==> config.mk <==
export PLATFORM = asap7
export DESIGN_NAME = mult_div_unit
export DESIGN_NICKNAME = d
export VERILOG_FILES = /design/src/rtl/mdu_pkg.sv /design/src/rtl/mdu_datapath.sv /design/src/rtl/mult_div_unit.sv
export SDC_FILE = /design/constraint.sdc
export NUM_CORES = 1
export LEC_CHECK = 0
export ABC_CLOCK_PERIOD_IN_PS = 645
export BUFFER_PORTS_ARGS = -buffer_cell BUFx2_ASAP7_75t_R
export CAP_MARGIN = 0
export CORE_MARGIN = 1.5
export CORE_UTILIZATION = 46
export CORNER = BC
export CTS_CLUSTER_SIZE = 16
export DETAILED_ROUTE_END_ITERATION = 12
export HOLD_SLACK_MARGIN = 10.0
export PLACE_DENSITY = 0.66
export SKIP_CTS_REPAIR_TIMING = 1
export SLEW_MARGIN = 20
export SYNTH_ARGS = -nofsm -noshare
export SYNTH_HDL_FRONTEND = slang
export SYNTH_SLANG_ARGS = --single-unit
export TNS_END_PERCENT = 100
==> constraint.sdc <==
# times in ps, capacitances in fF
create_clock -name clock -period 645 [get_ports clock]
set_clock_uncertainty 10 [all_clocks]
set_input_delay 96.75 -clock clock [delete_from_list [all_inputs] [get_ports clock]]
set_output_delay 96.75 -clock clock [all_outputs]
set_load 1 [all_outputs]
==> src/rtl/mdu_pkg.sv <==
// Shared encodings for the iterative multiply/divide unit: op codes, FSM states,
// and the per-operation iteration count.
package mdu_pkg;

  localparam int ITER = 32;

  localparam logic [1:0] OP_MULT  = 2'd0;
  localparam logic [1:0] OP_MULTU = 2'd1;
  localparam logic [1:0] OP_DIV   = 2'd2;
  localparam logic [1:0] OP_DIVU  = 2'd3;

  localparam logic [1:0] IDLE = 2'd0;
  localparam logic [1:0] RUN  = 2'd1;
  localparam logic [1:0] DONE = 2'd2;

endpackage

==> src/rtl/mdu_datapath.sv <==
// One combinational iteration: shift-add (multiply) or restoring trial-subtract (divide),
// plus sign correction of the step's result for the final HI/LO write.
module mdu_datapath #(
  parameter int WIDTH = 32
) (
  input  logic [1:0]         i_op,
  input  logic [2*WIDTH-1:0] i_acc,
  input  logic [WIDTH-1:0]   i_opb,
  input  logic               i_neg_q,
  input  logic               i_neg_r,
  output logic [2*WIDTH-1:0] o_next_acc,
  output logic [WIDTH-1:0]   o_res_hi,
  output logic [WIDTH-1:0]   o_res_lo
);
  import mdu_pkg::*;

  logic               w_is_div;
  logic [WIDTH:0]     w_add_sum;
  logic [WIDTH:0]     w_trial;
  logic [WIDTH:0]     w_diff;
  logic [2*WIDTH-1:0] w_prod;
  logic [WIDTH-1:0]   w_quot;
  logic [WIDTH-1:0]   w_rem;

  always_comb begin
    w_is_div  = (i_op == OP_DIV) || (i_op == OP_DIVU);
    // Multiply: acc = {partial product, remaining multiplier bits}, LSB gates the add.
    w_add_sum = {1'b0, i_acc[2*WIDTH-1:WIDTH]} + (i_acc[0] ? {1'b0, i_opb} : {(WIDTH+1){1'b0}});
    // Divide: acc = {remainder, dividend/quotient}; shift one dividend bit into the remainder.
    w_trial   = i_acc[2*WIDTH-1:WIDTH-1];
    w_diff    = w_trial - {1'b0, i_opb};

    if (w_is_div) begin
      if (w_diff[WIDTH])
        o_next_acc = {w_trial[WIDTH-1:0], i_acc[WIDTH-2:0], 1'b0};
      else
        o_next_acc = {w_diff[WIDTH-1:0], i_acc[WIDTH-2:0], 1'b1};
    end else begin
      o_next_acc = {w_add_sum, i_acc[WIDTH-1:1]};
    end

    w_prod = i_neg_q ? -o_next_acc : o_next_acc;
    w_quot = i_neg_q ? -o_next_acc[WIDTH-1:0] : o_next_acc[WIDTH-1:0];
    w_rem  = i_neg_r ? -o_next_acc[2*WIDTH-1:WIDTH] : o_next_acc[2*WIDTH-1:WIDTH];

    o_res_hi = w_is_div ? w_rem  : w_prod[2*WIDTH-1:WIDTH];
    o_res_lo = w_is_div ? w_quot : w_prod[WIDTH-1:0];
  end

endmodule

==> src/rtl/mult_div_unit.sv <==
// MIPS HI/LO multiply/divide unit: 32-cycle iterative ops, done pulses the cycle after the
// last iteration; the controller stalls on busy and start/hilo_we are ignored while running.
module mult_div_unit #(
  parameter int WIDTH = 32,
  parameter int ITER  = mdu_pkg::ITER
) (
  input  logic             clock,
  input  logic             reset,
  input  logic             start,
  input  logic [1:0]       op,
  input  logic [WIDTH-1:0] srcA,
  input  logic [WIDTH-1:0] srcB,
  input  logic             hilo_we,
  input  logic             hilo_sel,
  input  logic [WIDTH-1:0] hilo_wdata,
  output logic [WIDTH-1:0] hi,
  output logic [WIDTH-1:0] lo,
  output logic             busy,
  output logic             done
);
  import mdu_pkg::*;

  localparam int CW = $clog2(ITER);

  logic [1:0]         r_state;
  logic [CW-1:0]      r_count;
  logic [2*WIDTH-1:0] r_acc;
  logic [WIDTH-1:0]   r_mag_b;
  logic [1:0]         r_op;
  logic               r_neg_q;
  logic               r_neg_r;
  logic [WIDTH-1:0]   r_hi;
  logic [WIDTH-1:0]   r_lo;

  logic               w_signed;
  logic               w_is_div;
  logic               w_a_neg;
  logic               w_b_neg;
  logic [WIDTH-1:0]   w_mag_a;
  logic [WIDTH-1:0]   w_mag_b;
  logic               w_div0;
  logic [2*WIDTH-1:0] w_next_acc;
  logic [WIDTH-1:0]   w_res_hi;
  logic [WIDTH-1:0]   w_res_lo;

  always_comb begin
    w_signed = (op == OP_MULT) || (op == OP_DIV);
    w_is_div = !((op == OP_MULT) || (op == OP_MULTU));
    w_a_neg  = w_signed && srcA[WIDTH-1];
    w_b_neg  = w_signed && srcB[WIDTH-1];
    w_mag_a  = w_a_neg ? -srcA : srcA;
    w_mag_b  = w_b_neg ? -srcB : srcB;
    w_div0   = w_is_div && (srcB == '0);
  end

  mdu_datapath #(.WIDTH(WIDTH)) u_datapath (
    .i_op       (r_op),
    .i_acc      (r_acc),
    .i_opb      (r_mag_b),
    .i_neg_q    (r_neg_q),
    .i_neg_r    (r_neg_r),
    .o_next_acc (w_next_acc),
    .o_res_hi   (w_res_hi),
    .o_res_lo   (w_res_lo)
  );

  always_ff @(posedge clock) begin
    if (reset) begin
      r_state <= IDLE;
      r_count <= '0;
      r_acc   <= '0;
      r_mag_b <= '0;
      r_op    <= '0;
      r_neg_q <= 1'b0;
      r_neg_r <= 1'b0;
      r_hi    <= '0;
      r_lo    <= '0;
    end else if (r_state == RUN) begin
      r_acc   <= w_next_acc;
      r_count <= r_count + 1'b1;
      if (r_count == CW'(ITER - 1)) begin
        r_hi    <= w_res_hi;
        r_lo    <= w_res_lo;
        r_state <= DONE;
      end
    end else if (start) begin
      // A simultaneous hilo_we is dropped: the operation owns HI/LO from here.
      r_op    <= op;
      r_count <= '0;
      r_mag_b <= w_mag_b;
      r_neg_q <= w_a_neg ^ w_b_neg;
      r_neg_r <= w_a_neg;
      r_acc   <= {{WIDTH{1'b0}}, w_mag_a};
      if (w_div0) begin
        r_hi    <= srcA;
        r_lo    <= '1;
        r_state <= DONE;
      end else begin
        r_state <= RUN;
      end
    end else begin
      r_state <= IDLE;
      if (hilo_we) begin
        if (hilo_sel) r_hi <= hilo_wdata;
        else          r_lo <= hilo_wdata;
      end
    end
  end

  assign hi   = r_hi;
  assign lo   = r_lo;
  assign busy = (r_state == RUN);
  assign done = (r_state == DONE);

endmodule

==> results of run 1 <==
==> through the flow <==
| step | cells | power [µW] | worst slack (ps) |
|---|---|---|---|
| 2_1_floorplan | 2529 | 1193 | 44.03 |
| 4_1_cts | 2789 | 1809 | 89.72 |
| 6_report | 2793 | 1820 | 80.61 |
| 3_3_place_gp | 2757 | 1307 | 24.11 |
| 3_5_place_dp | 2757 | 1313 | 19.67 |
| 5_1_grt | 2793 | 1863 | 67.77 |
==> worst min path at each step <==
| stage | from | end | depth (start not counted) |
|---|---|---|---|
| floorplan | hi[8] | hi[8] | 1 |
| finish | lo[14] | lo[14] | 1 |
| CTS | lo[14] | lo[14] | 1 |
| global route | lo[14] | lo[14] | 1 |
| global placement | lo[14] | lo[14] | 1 |
| detailed placement | lo[14] | lo[14] | 1 |
==> per-layer routing <==
metal  vias to the layer above  share of wire (%)  GRT usage (%)
M3                        1909                 47          23.67
M5                           0                2.8          2.608
M6                           0                  0              0
M1                        9092                  -              -
M4                         183                 12          3.352
M7                           -                  0              0
M2                       13860                 38          29.80
==> flip-flops by register name, indices dropped and copies added (netlist names) <==
signal	cells
r_mag_b	32
r_neg_r	1
lo	32
hi	32
r_state	2
r_op	1
r_acc	64
r_neg_q	1
r_count	5
==> cells in the mapped netlist, types with 3 or more instances <==
library cell	count
AOI221x1	5
BUFx2	207
OA211x2	126
AO222x2	3
AND2x2	233
OR5x1	11
NAND2x1	127
AO211x2	10
NAND3x1	10
AO221x1	36
AO22x1	33
NOR2x1	110
AO31x2	18
AND3x1	116
NOR3x1	15
OR2x2	47
AOI21x1	39
INVx1	168
OR4x1	30
AND5x1	12
OAI21x1	29
AO21x1	236
OAI22x1	28
MAJx2	19
OR3x1	131
AO32x1	49
OA31x2	14
AOI22x1	6
DFFHQNx1	170
OA22x2	21
OA21x2	166
AND4x1	48
XNOR2x2	157
XOR2x2	72
AOI211x1	18
==> critical path, delay by kind of cell, from the launching register on <==
family	cells	cell delay [ps]
buffers and inverters	2	72
DFF	1	63
AOI/OAI and AO/OA	8	197
xor gates and xnor gates	1	25
and+or+nand+nor	5	175
==> logic make-up (layout without fill, tap and decap cells) <==
group / count (synthesis) / after routing / synth area share [%]
AOI/OAI and AO/OA: 842 / 842 / 33.81
buffers and inverters: 376 / 409 / 7.711
adders and majority gates: 21 / 21 / 0.9932
DFF: 170 / 170 / 16.97
and+or+nand+nor: 891 / 891 / 27.94
xor gates and xnor gates: 229 / 229 / 12.57
==> area by class of cell <==
| type | instances | area (µm²) | area share, % |
|---|---|---|---|
| timing repair buffer | 209 | 16.94 | 5.462 |
| clock buffer | 17 | 5.307 | 1.711 |
| clock inverter | 15 | 4.068 | 1.312 |
| inverter | 168 | 7.392 | 2.383 |
| multi-input combinational | 1983 | 220.1 | 70.97 |
| tap | 231 | 6.736 | 2.172 |
| sequential | 170 | 49.60 | 15.99 |
==> power by group through the flow <==
stage	sequential [µW]	combinational [µW]	clock (µW)
2_1_floorplan	483	710	0
3_3_place_gp	517	790	0
3_5_place_dp	518	795	0
4_1_cts	506	798	506
5_1_grt	508	833	521
6_report	506	809	504
==> key figures, run 1 <==
STA
  – Fmax: 1772 MHz
  – RSZ-0062 raised after global routing: no
  – Part of the cycle the worst path needs: between 80% and 90%
  – Slew HR: between 30% and 40%
  – Final setup viols: 0
  – Total negative slack: 0 ps
  – Least-Margin Pin Slew: 214.6 ps
  – Pins Over Slew Limit: 0
  – Hold_ws: 31.16 ps
  – Period minus WS final: 564.4 ps
  – Final Hold Violating Endpoints: 0

Cells and area
  – Commonest non-fill, non-tap cells in the layout: 235 x AO21x1, 233 x AND2x2, 168 x DFFHQNx1, 168 x BUFx2, 166 x OA21x2
  – Area growth, synth to finish: 6.169%
  – Fill count: between 3000 and 4000
  – Commonest non-fill, non-tap cell in the layout: AO21x1
  – Layout Utilization: 49.62%
  – Nets: 2654
  – Antenna cells: 0
  – Share of cells above drive strength 1: ~44%
  – Post-route cell area: 310.2 µm²

Setup path
  – Worst setup path endpoint: hi[24]
  – Delay of the slowest cell on the worst path: ~63 ps
  – Setup CP Type: reg -> reg
  – Slowest CP cell: DFFHQNx1
  – Req. time, crit path: about 690 ps
  – Critical Path AT: slightly above 600 ps
  – R2r startpoint: r_acc[47]
  – Cell mode on critical path: AO21x1
  – Critical Path Source: r_acc[47]
  – FF-to-FF End: hi[24]
  – Worst Setup Start Kind: flop
  – Critical-path maximum fanout: 22
  – Reg2Reg Setup Slack: roughly 81 ps
  – Worst-path cell chain: INVx1, OA211x2, OAI21x1, AOI211x1, OR4x1, AO21x1, BUFx3, AO21x1, NAND3x1, AND4x1, AND3x1, AND4x1, AO21x1, XOR2x2, AO21x1, OA211x2
  – Critical Path End Type: flop
  – R2R cell count: 16

Power and ir drop
  – P_int: 1127 µW
  – Static Leak: approximately 0.22 µW
  – NetSw: slightly below 700 µW
  – Max IR drop VDD: approximately 3.2 mV
  – Comb pwr share: between 40 and 50%
  – Sequential Power Share: between 20% and 30%
  – Sw Ratio: a little under two fifths
  – Cell Pwr Density: 5866 mW/mm²
  – Clock network power share: between 20% and 30%

Floorplan
  – Chip width: about 28 µm
  – Placement Rows: slightly above 90
  – Initial Utilization: 46.74%
  – Die Y: 28.20 µm
  – # IOs: about 170
  – Core outline area: around 630 µm²
  – Die ar.: 795.2 µm²

Yosys
  – Ys async rst share: 0%
  – Syn Area/Cell: ~0.12 µm²
  – Yosys reg bits: 170
  – Synth Flop Type: DFFHQNx1
  – Cells after Synth: approximately 2500
  – Top-area cell type share of the netlist area: between 10% and 20%
  – Synthesized area: roughly 290 µm²
  – Mapped Nets: between 2000 and 3000
  – Yosys warnings: 1
  – Seq/Total Area, Yosys: between 10% and 20%
  – Synth area leader: DFFHQNx1
  – Synth area leaders: DFFHQNx1 17%, XNOR2x2 8.6%, AO21x1 7.1%, AND2x2 7.0%, OA21x2 5.8%
  – Distinct cells, synth: a little over 40

Global routing
  – Number of global-route vias before repair: 21100
  – GRT Overall Usage: approximately an eighth
  – First-pass GRT wire length: around 12000 µm
  – Pin count of the biggest net entering global routing: 95
  – Total gr overflow: 0

Drt
  – WL per Instance: roughly 3 µm
  – M3 WL: 3926 µm
  – WL M4: 1053 µm
  – DRC: 0
  – Avg Vias per Cell: roughly 9.0
  – Post-Route WL: about 8400 µm
  – Initial DRC count: between 600 and 700
  – DRT Pass-1 Iters: 4
  – Vias: approximately 25000
  – M2 wire length: around 3200 µm
  – Post-route ant nets: 0

Clock network
  – Clk root buf: BUFx8
  – Reg clk slew, reported paths: ~13 ps
  – CTS H-tree depth: 4
  – Clock buffer depth: 2
  – CTS tree: done
  – Clock latency on the worst-skew pair: between 60 and 70 ps
  – # clock sinks: 170
  – CTS buffer count: 17

Placed design
  – IO Port Bufs: between 150 and 200
  – Cell Area, Placed: 299.5 µm²
  – Routability cong.: about 0.62
  – Post-DP HPWL: 6413 µm

Worst hold path
  – Worst hold path type: reg -> reg

Status
  – Status: completed

Job
  – Max-cap viol count: 0
Note: power is estimated with default switching activity, not from simulation.
==> inputs of run 2 (changes only) <==
--- a/config.mk
+++ b/config.mk
@@ -5,7 +5,6 @@
 export SDC_FILE = /design/constraint.sdc
 export NUM_CORES = 1
 export LEC_CHECK = 0
-export ABC_CLOCK_PERIOD_IN_PS = 645
 export BUFFER_PORTS_ARGS = -buffer_cell BUFx2_ASAP7_75t_R
 export CAP_MARGIN = 0
 export CORE_MARGIN = 1.5
@@ -14,7 +13,7 @@
 export CTS_CLUSTER_SIZE = 16
 export DETAILED_ROUTE_END_ITERATION = 12
 export HOLD_SLACK_MARGIN = 10.0
-export PLACE_DENSITY = 0.66
+export PLACE_DENSITY = 0.74
 export SKIP_CTS_REPAIR_TIMING = 1
 export SLEW_MARGIN = 20
 export SYNTH_ARGS = -nofsm -noshare
==> constraint.sdc (replaced) <==
# times in ps, capacitances in fF
create_clock -name clock -period 645 [get_ports clock]
set_clock_uncertainty 10 [all_clocks]
set_input_delay 64.5 -clock clock [delete_from_list [all_inputs] [get_ports clock]]
set_output_delay 64.5 -clock clock [all_outputs]
set_load 1 [all_outputs]
==> key figures, run 2 (synthesized netlist as in run 1, its figures left out) <==
Status
  – Status: completed

Clock network
  – Reg clk slew, reported paths: 13 ps (about the same)
  – # clock sinks: 170 (unchanged)
  – Clk root buf: BUFx8
  – Clock latency on the worst-skew pair: 68 ps (about the same)
  – CTS H-tree depth: 4 (unchanged)
  – CTS tree: done
  – Clock buffer depth: 2 (unchanged)
  – CTS buffer count: 17 (unchanged)

Floorplan
  – Die Y: 28.20 µm (unchanged)
  – Core outline area: 625.1 µm² (unchanged)
  – Initial Utilization: 46.74% (unchanged)
  – Die ar.: 795.2 µm² (unchanged)
  – Placement Rows: 92 (unchanged)
  – # IOs: 169 (unchanged)
  – Chip width: 28.20 µm (unchanged)

Power and ir drop
  – Static Leak: 0.2165 µW (-0.29%)
  – Max IR drop VDD: 3.442 mV (+8.0%)
  – Cell Pwr Density: 5847 mW/mm² (-0.33%)

Placed design
  – Routability cong.: 0.6260 (+1.3%)
  – Setup WS pre-CTS: 44.42 ps (+24.75 ps)
  – Post-DP HPWL: 6305 µm (-1.7%)
  – IO Port Bufs: 168 (unchanged)
  – Placed cell count: 2758 (+0.036%)

STA
  – Pins Over Slew Limit: 0 (unchanged)
  – Fmax: 1760 MHz (-0.66%)
  – Period minus WS final: 568.1 ps (+3.759 ps)
  – Part of the cycle the worst path needs: 88.09% (+0.58 points)
  – Final Hold Violating Endpoints: 0 (unchanged)
  – RSZ-0062 raised after global routing: no
  – Final setup viols: 0 (unchanged)
  – Least-Margin Pin Slew: 210.8 ps (-3.841 ps)
  – Slew HR: 34.13% (+1.2 points)
  – Total negative slack: 0 ps (unchanged)
  – Hold_ws: 19.14 ps (-12.02 ps)
  – Final WS setup: 76.85 ps (-3.759 ps)

Drt
  – Avg Vias per Cell: 8.996 (+0.32%)
  – DRT Pass-1 Iters: 4 (unchanged)
  – Post-route ant nets: 0 (unchanged)
  – Vias: 25140 (+0.35%)
  – WL per Instance: 2.969 µm (-1.7%)
  – Initial DRC count: 725 (+5.8%)
  – DRC: 0 (unchanged)
  – Post-Route WL: 8294 µm (-1.7%)

Setup path
  – WP buf/inv: 1 (-1)
  – Setup CP Type: reg -> reg
  – Critical-path maximum fanout: 17 (-23%)
  – Worst-path cell chain: INVx1, OA211x2, OAI21x1, AOI211x1, OR4x1, AO21x1, AO21x1, OR5x1, OR3x1, OR4x1, OR3x1, OR5x1, AO22x1, AND4x1, OR3x1
  – Slowest CP cell: DFFHQNx1
  – Req. time, crit path: 696 ps (+8 ps)
  – Delay of the slowest cell on the worst path: 63 ps (about the same)
  – Worst Setup Start Kind: flop
  – Critical Path End Type: flop
  – Cell mode on critical path: OR3x1
  – Cell family with most CP delay: simple AND/OR/NAND/NOR gates
  – Critical Path AT: 619 ps (+12 ps)

Cells and area
  – Nets: 2655 (+0.038%)
  – Largest Register: r_acc
  – Area growth, synth to finish: 5.894%
  – Finished Layout Cells: 2794 (+0.036%)
  – Max FFs per register: 64 (unchanged)
  – Share of cells above drive strength 1: 44.52% (about the same)
  – Commonest non-fill, non-tap cell in the layout: AO21x1
  – Fill count: 3049 (-4.1%)
  – Commonest non-fill, non-tap cells in the layout: 235 x AO21x1, 233 x AND2x2, 170 x BUFx2
  – Antenna cells: 0 (unchanged)
  – Layout Utilization: 49.49% (-0.13 points)

Job
  – Max-cap viol count: 0 (unchanged)

Global routing
  – GRT Overall Usage: 12.09% (-0.12 points)
  – Number of global-route vias before repair: 21680 (+2.7%)
  – Pin count of the biggest net entering global routing: 81 (-15%)
  – Total gr overflow: 0 (unchanged)
  – First-pass GRT wire length: 12240 µm (-0.29%)

Worst hold path
  – Worst hold path type: in -> reg
==> run 2: changes by cell type in the layout (fill, tap and decap cells not counted), moves of 2 or more <==
cell          change
BUFx16f           -2
BUFx2             +2
CKINVDCx10        -2
CKINVDCx6p67      +2
==> run 2: power by group <==
part	switching (µW)	total (µW)	internal (µW)
clock network	228	496	268
logic	401	806	404
registers	53.4	507	454
total	682	1810	1130
==> run 2: worst paths after layout <==
| path | start | to | slack [ps] | cells after the start |
|---|---|---|---|---|
| max reg2reg | r_acc[47] | hi[29] | 77 | 15 |
| min reg2reg | lo[14] | lo[14] | 33 | 1 |
| min | hilo_wdata[14] | lo[14] | 19 | 5 |
| max | r_acc[47] | hi[29] | 77 | 15 |
==> run 2: worst reg2reg max path, stage delays in order (launching register included) <==
cell and delay, ps:
DFFHQNx1 63, INVx1 40, OA211x2 43, OAI21x1 21, AOI211x1 20, OR4x1 40
AO21x1 54, AO21x1 31, OR5x1 46, OR3x1 29, OR4x1 39, OR3x1 33
OR5x1 33, AO22x1 25, AND4x1 18, OR3x1 21
==> run 2: cell type report <==
type | instances | area (µm²) | area share (%)
Clock buffer | 18 | 5.424 | 1.753
Clock inverter | 14 | 3.558 | 1.150
Inverter | 168 | 7.392 | 2.389
Multi-Input combinational cell | 1983 | 220.1 | 71.15
Sequential cell | 170 | 49.60 | 16.03
Tap cell | 231 | 6.736 | 2.177
Timing Repair Buffer | 210 | 16.53 | 5.345
==> run 2: metrics by stage <==
| step | cell area, µm² | total power, µW |
|---|---|---|
| global route | 309.4 | 1848 |
| global placement | 299.6 | 1301 |
| floorplan | 292.1 | 1193 |
| finish | 309.4 | 1809 |
| CTS | 308.6 | 1796 |
| detailed placement | 299.6 | 1310 |
==> run 2: routing by layer <==
metal | up-vias | GRT usage (%) | routed length [µm]
M1 | 9094 | - | -
M2 | 13620 | 27.52 | 2882
M3 | 2168 | 24.40 | 3991
M4 | 247 | 3.660 | 1116
M5 | 4 | 3.187 | 299
M6 | 0 | 0 | 3
M7 | - | 0 | 0
==> inputs of run 3 (changes only) <==
--- a/config.mk
+++ b/config.mk
@@ -5,16 +5,20 @@
 export SDC_FILE = /design/constraint.sdc
 export NUM_CORES = 1
 export LEC_CHECK = 0
+export ABC_CLOCK_PERIOD_IN_PS = 645
 export BUFFER_PORTS_ARGS = -buffer_cell BUFx2_ASAP7_75t_R
 export CAP_MARGIN = 0
+export CELL_PAD_IN_SITES_DETAIL_PLACEMENT = 1
+export CELL_PAD_IN_SITES_GLOBAL_PLACEMENT = 2
 export CORE_MARGIN = 1.5
-export CORE_UTILIZATION = 46
+export CORE_UTILIZATION = 40
 export CORNER = BC
 export CTS_CLUSTER_SIZE = 16
 export DETAILED_ROUTE_END_ITERATION = 12
 export HOLD_SLACK_MARGIN = 10.0
-export PLACE_DENSITY = 0.74
+export PLACE_DENSITY = 0.92
 export SKIP_CTS_REPAIR_TIMING = 1
+export SKIP_LAST_GASP = 1
 export SLEW_MARGIN = 20
 export SYNTH_ARGS = -nofsm -noshare
 export SYNTH_HDL_FRONTEND = slang
==> key figures, run 3 (synthesized netlist as in run 1, its figures left out) <==
Cells and area
  – Commonest non-fill, non-tap cell in the layout: AO21x1
  – Fill count: 4710 (+54%)
  – Max FFs per register: 64 (unchanged)
  – Share of cells above drive strength 1: 44.43% (-0.087 points)
  – Antenna cells: 0 (unchanged)
  – Nets: 2651 (-0.15%)
  – Largest Register: r_acc
  – Post-route cell area: 310.0 µm² (+0.22%)
  – Area growth, synth to finish: 6.129%
  – Commonest non-fill, non-tap cells in the layout: 235 x AO21x1, 233 x AND2x2, 168 x DFFHQNx1, 168 x BUFx2, 166 x OA21x2
  – Layout Utilization: 42.96% (-6.5 points)

Floorplan
  – Core outline area: 721.7 µm² (+15%)
  – Initial Utilization: 40.48% (-6.3 points)
  – # IOs: 169 (unchanged)
  – Chip width: 30.02 µm (+6.5%)
  – Die Y: 30.02 µm (+6.5%)
  – Placement Rows: 99 (+7.6%)
  – Die ar.: 901.4 µm² (+13%)

Setup path
  – Critical-path maximum fanout: 21 (+4)
  – FF-to-FF End: hi[24]
  – Worst Setup Start Kind: flop
  – Critical Path AT: 607 ps (-12 ps)
  – R2R cell count: 16 (+1)
  – R2r startpoint: r_acc[50]
  – Reg2Reg Setup Slack: 85 ps (+8 ps)
  – Cell family with most CP delay: simple AND/OR/NAND/NOR gates
  – Cell mode on critical path: AO21x1
  – Req. time, crit path: 691 ps (-5 ps)
  – Setup CP Type: reg -> reg
  – Delay of the slowest cell on the worst path: 68 ps (+6 ps)
  – WP buf/inv: 2 (+1)
  – Worst-path cell chain: INVx1, AO22x1, NAND2x1, AOI211x1, OR4x1, AO21x1, BUFx3, AO21x1, NAND3x1, AND4x1, AND3x1, AND4x1, AO21x1, XOR2x2, AO21x1, OA211x2
  – Slowest CP cell: DFFHQNx1
  – Critical Path End Type: flop

Clock network
  – CTS H-tree depth: 4 (unchanged)
  – CTS buffer count: 17 (unchanged)
  – Clock buffer depth: 2 (unchanged)
  – # clock sinks: 170 (unchanged)
  – Clk root buf: BUFx8
  – CTS tree: done
  – Clock latency on the worst-skew pair: 68 ps (about the same)
  – Reg clk slew, reported paths: 13 ps (about the same)

STA
  – Fmax: 1785 MHz (+1.4%)
  – Total negative slack: 0 ps (unchanged)
  – Final WS setup: 84.75 ps (+7.896 ps)
  – Final setup viols: 0 (unchanged)
  – Part of the cycle the worst path needs: 86.86% (-1.2 points)
  – RSZ-0062 raised after global routing: no
  – Final Hold Violating Endpoints: 0 (unchanged)
  – Pins Over Slew Limit: 0 (unchanged)
  – Least-Margin Pin Slew: 202.8 ps (-8.002 ps)
  – Period minus WS final: 560.3 ps (-7.896 ps)
  – Slew HR: 36.63% (+2.5 points)

Power and ir drop
  – P_int: 1150 µW (+2.2%)
  – NetSw: 690.9 µW (+1.2%)
  – Comb pwr share: 44.1% (-0.5 points)
  – Cell Pwr Density: 5940 mW/mm² (+1.6%)
  – Sequential Power Share: 27.4% (-0.6 points)
  – Total power: 1842 µW (+1.8%)
  – Clock network power share: 28.4% (+1.0 points)
  – Static Leak: 0.2168 µW (+0.13%)
  – Max IR drop VDD: 3.309 mV (-3.8%)
  – Sw Ratio: 37.52% (-0.21 points)

Global routing
  – Number of global-route vias before repair: 22280 (+2.8%)
  – Total gr overflow: 0 (unchanged)
  – First-pass GRT wire length: 13180 µm (+7.6%)
  – Pin count of the biggest net entering global routing: 104 (+28%)
  – GRT Overall Usage: 11.57% (-0.52 points)

Job
  – Max-cap viol count: 0 (unchanged)

Placed design
  – Setup WS pre-CTS: 55.17 ps (+10.75 ps)
  – IO Port Bufs: 168 (unchanged)
  – Post-DP HPWL: 6876 µm (+9.1%)
  – Cell Area, Placed: 300.0 µm² (+0.13%)
  – Routability cong.: 0.6143 (-1.9%)

Worst hold path
  – Hold_sp: srcB[22]
  – Worst hold path type: in -> reg
  – Hold Path Depth: 3 (-2)
  – WHS Endpoint: r_mag_b[22]

Drt
  – M3 WL: 4253 µm (+6.6%)
  – WL per Instance: 3.216 µm (+8.3%)
  – Avg Vias per Cell: 8.950 (-0.51%)
  – Initial DRC count: 694 (-4.3%)
  – DRC: 0 (unchanged)
  – M2 wire length: 3487 µm (+21%)
  – DRT Pass-1 Iters: 4 (unchanged)
  – Post-Route WL: 9027 µm (+8.8%)
  – Post-route ant nets: 0 (unchanged)
  – WL M4: 1010 µm (-9.5%)
  – Vias: 25120 (-0.044%)

Status
  – Status: completed
## run 3: cell type report
class	instances	area, µm²	share of cell area [%]
multi-input combinational	1983	220.1	70.99
sequential	170	49.60	16.00
timing repair buffer	206	16.27	5.248
inverter	168	7.392	2.384
tap	248	7.232	2.332
clock buffer	19	5.978	1.928
clock inverter	13	3.455	1.115
## run 3: worst max path at each step
stage,end,depth (start not counted),slack (ps),startpoint
after floorplan,hi[29],23,44,r_acc[0]
after global placement,hi[28],16,61,srcB[3]
after detailed placement,hi[28],16,55,srcB[3]
after CTS,hi[24],16,94,r_acc[47]
after global routing,hi[24],16,71,r_acc[50]
final,hi[24],16,85,r_acc[50]
## run 3: through the flow
| stage | cells | hold WS, ps |
|---|---|---|
| final | 2807 | 14.57 |
| after global routing | 2807 | 10.64 |
| after CTS | 2805 | 6.751 |
| after detailed placement | 2773 | 31.33 |
| after global placement | 2773 | 30.46 |
| after floorplan | 2529 | 29.04 |
## run 3: routing by layer
metal / vias to the layer above / global-route usage [%] / part of all wire [%]
M7: - / 0 / 0
M6: 0 / 0 / 0.044
M5: 2 / 2.578 / 3.0
M4: 187 / 2.901 / 11
M3: 1701 / 22.83 / 47
M2: 14150 / 27.97 / 39
M1: 9086 / - / -
## run 3: power groups by stage
stage	Clock [µW]	Sequential, µW	Combinational (µW)
after CTS	526	505	805
after detailed placement	0	517	802
after floorplan	0	483	710
after global placement	0	516	793
final	524	505	813
after global routing	540	507	838
## run 3: worst register-to-register path: stages, from the launching register on
cell and delay, ps:
DFFHQNx1 68, INVx1 46, AO22x1 36, NAND2x1 21
AOI211x1 16, OR4x1 40, AO21x1 36, BUFx3 34
AO21x1 32, NAND3x1 22, AND4x1 32, AND3x1 40
AND4x1 42, AO21x1 20, XOR2x2 24, AO21x1 15
OA211x2 20
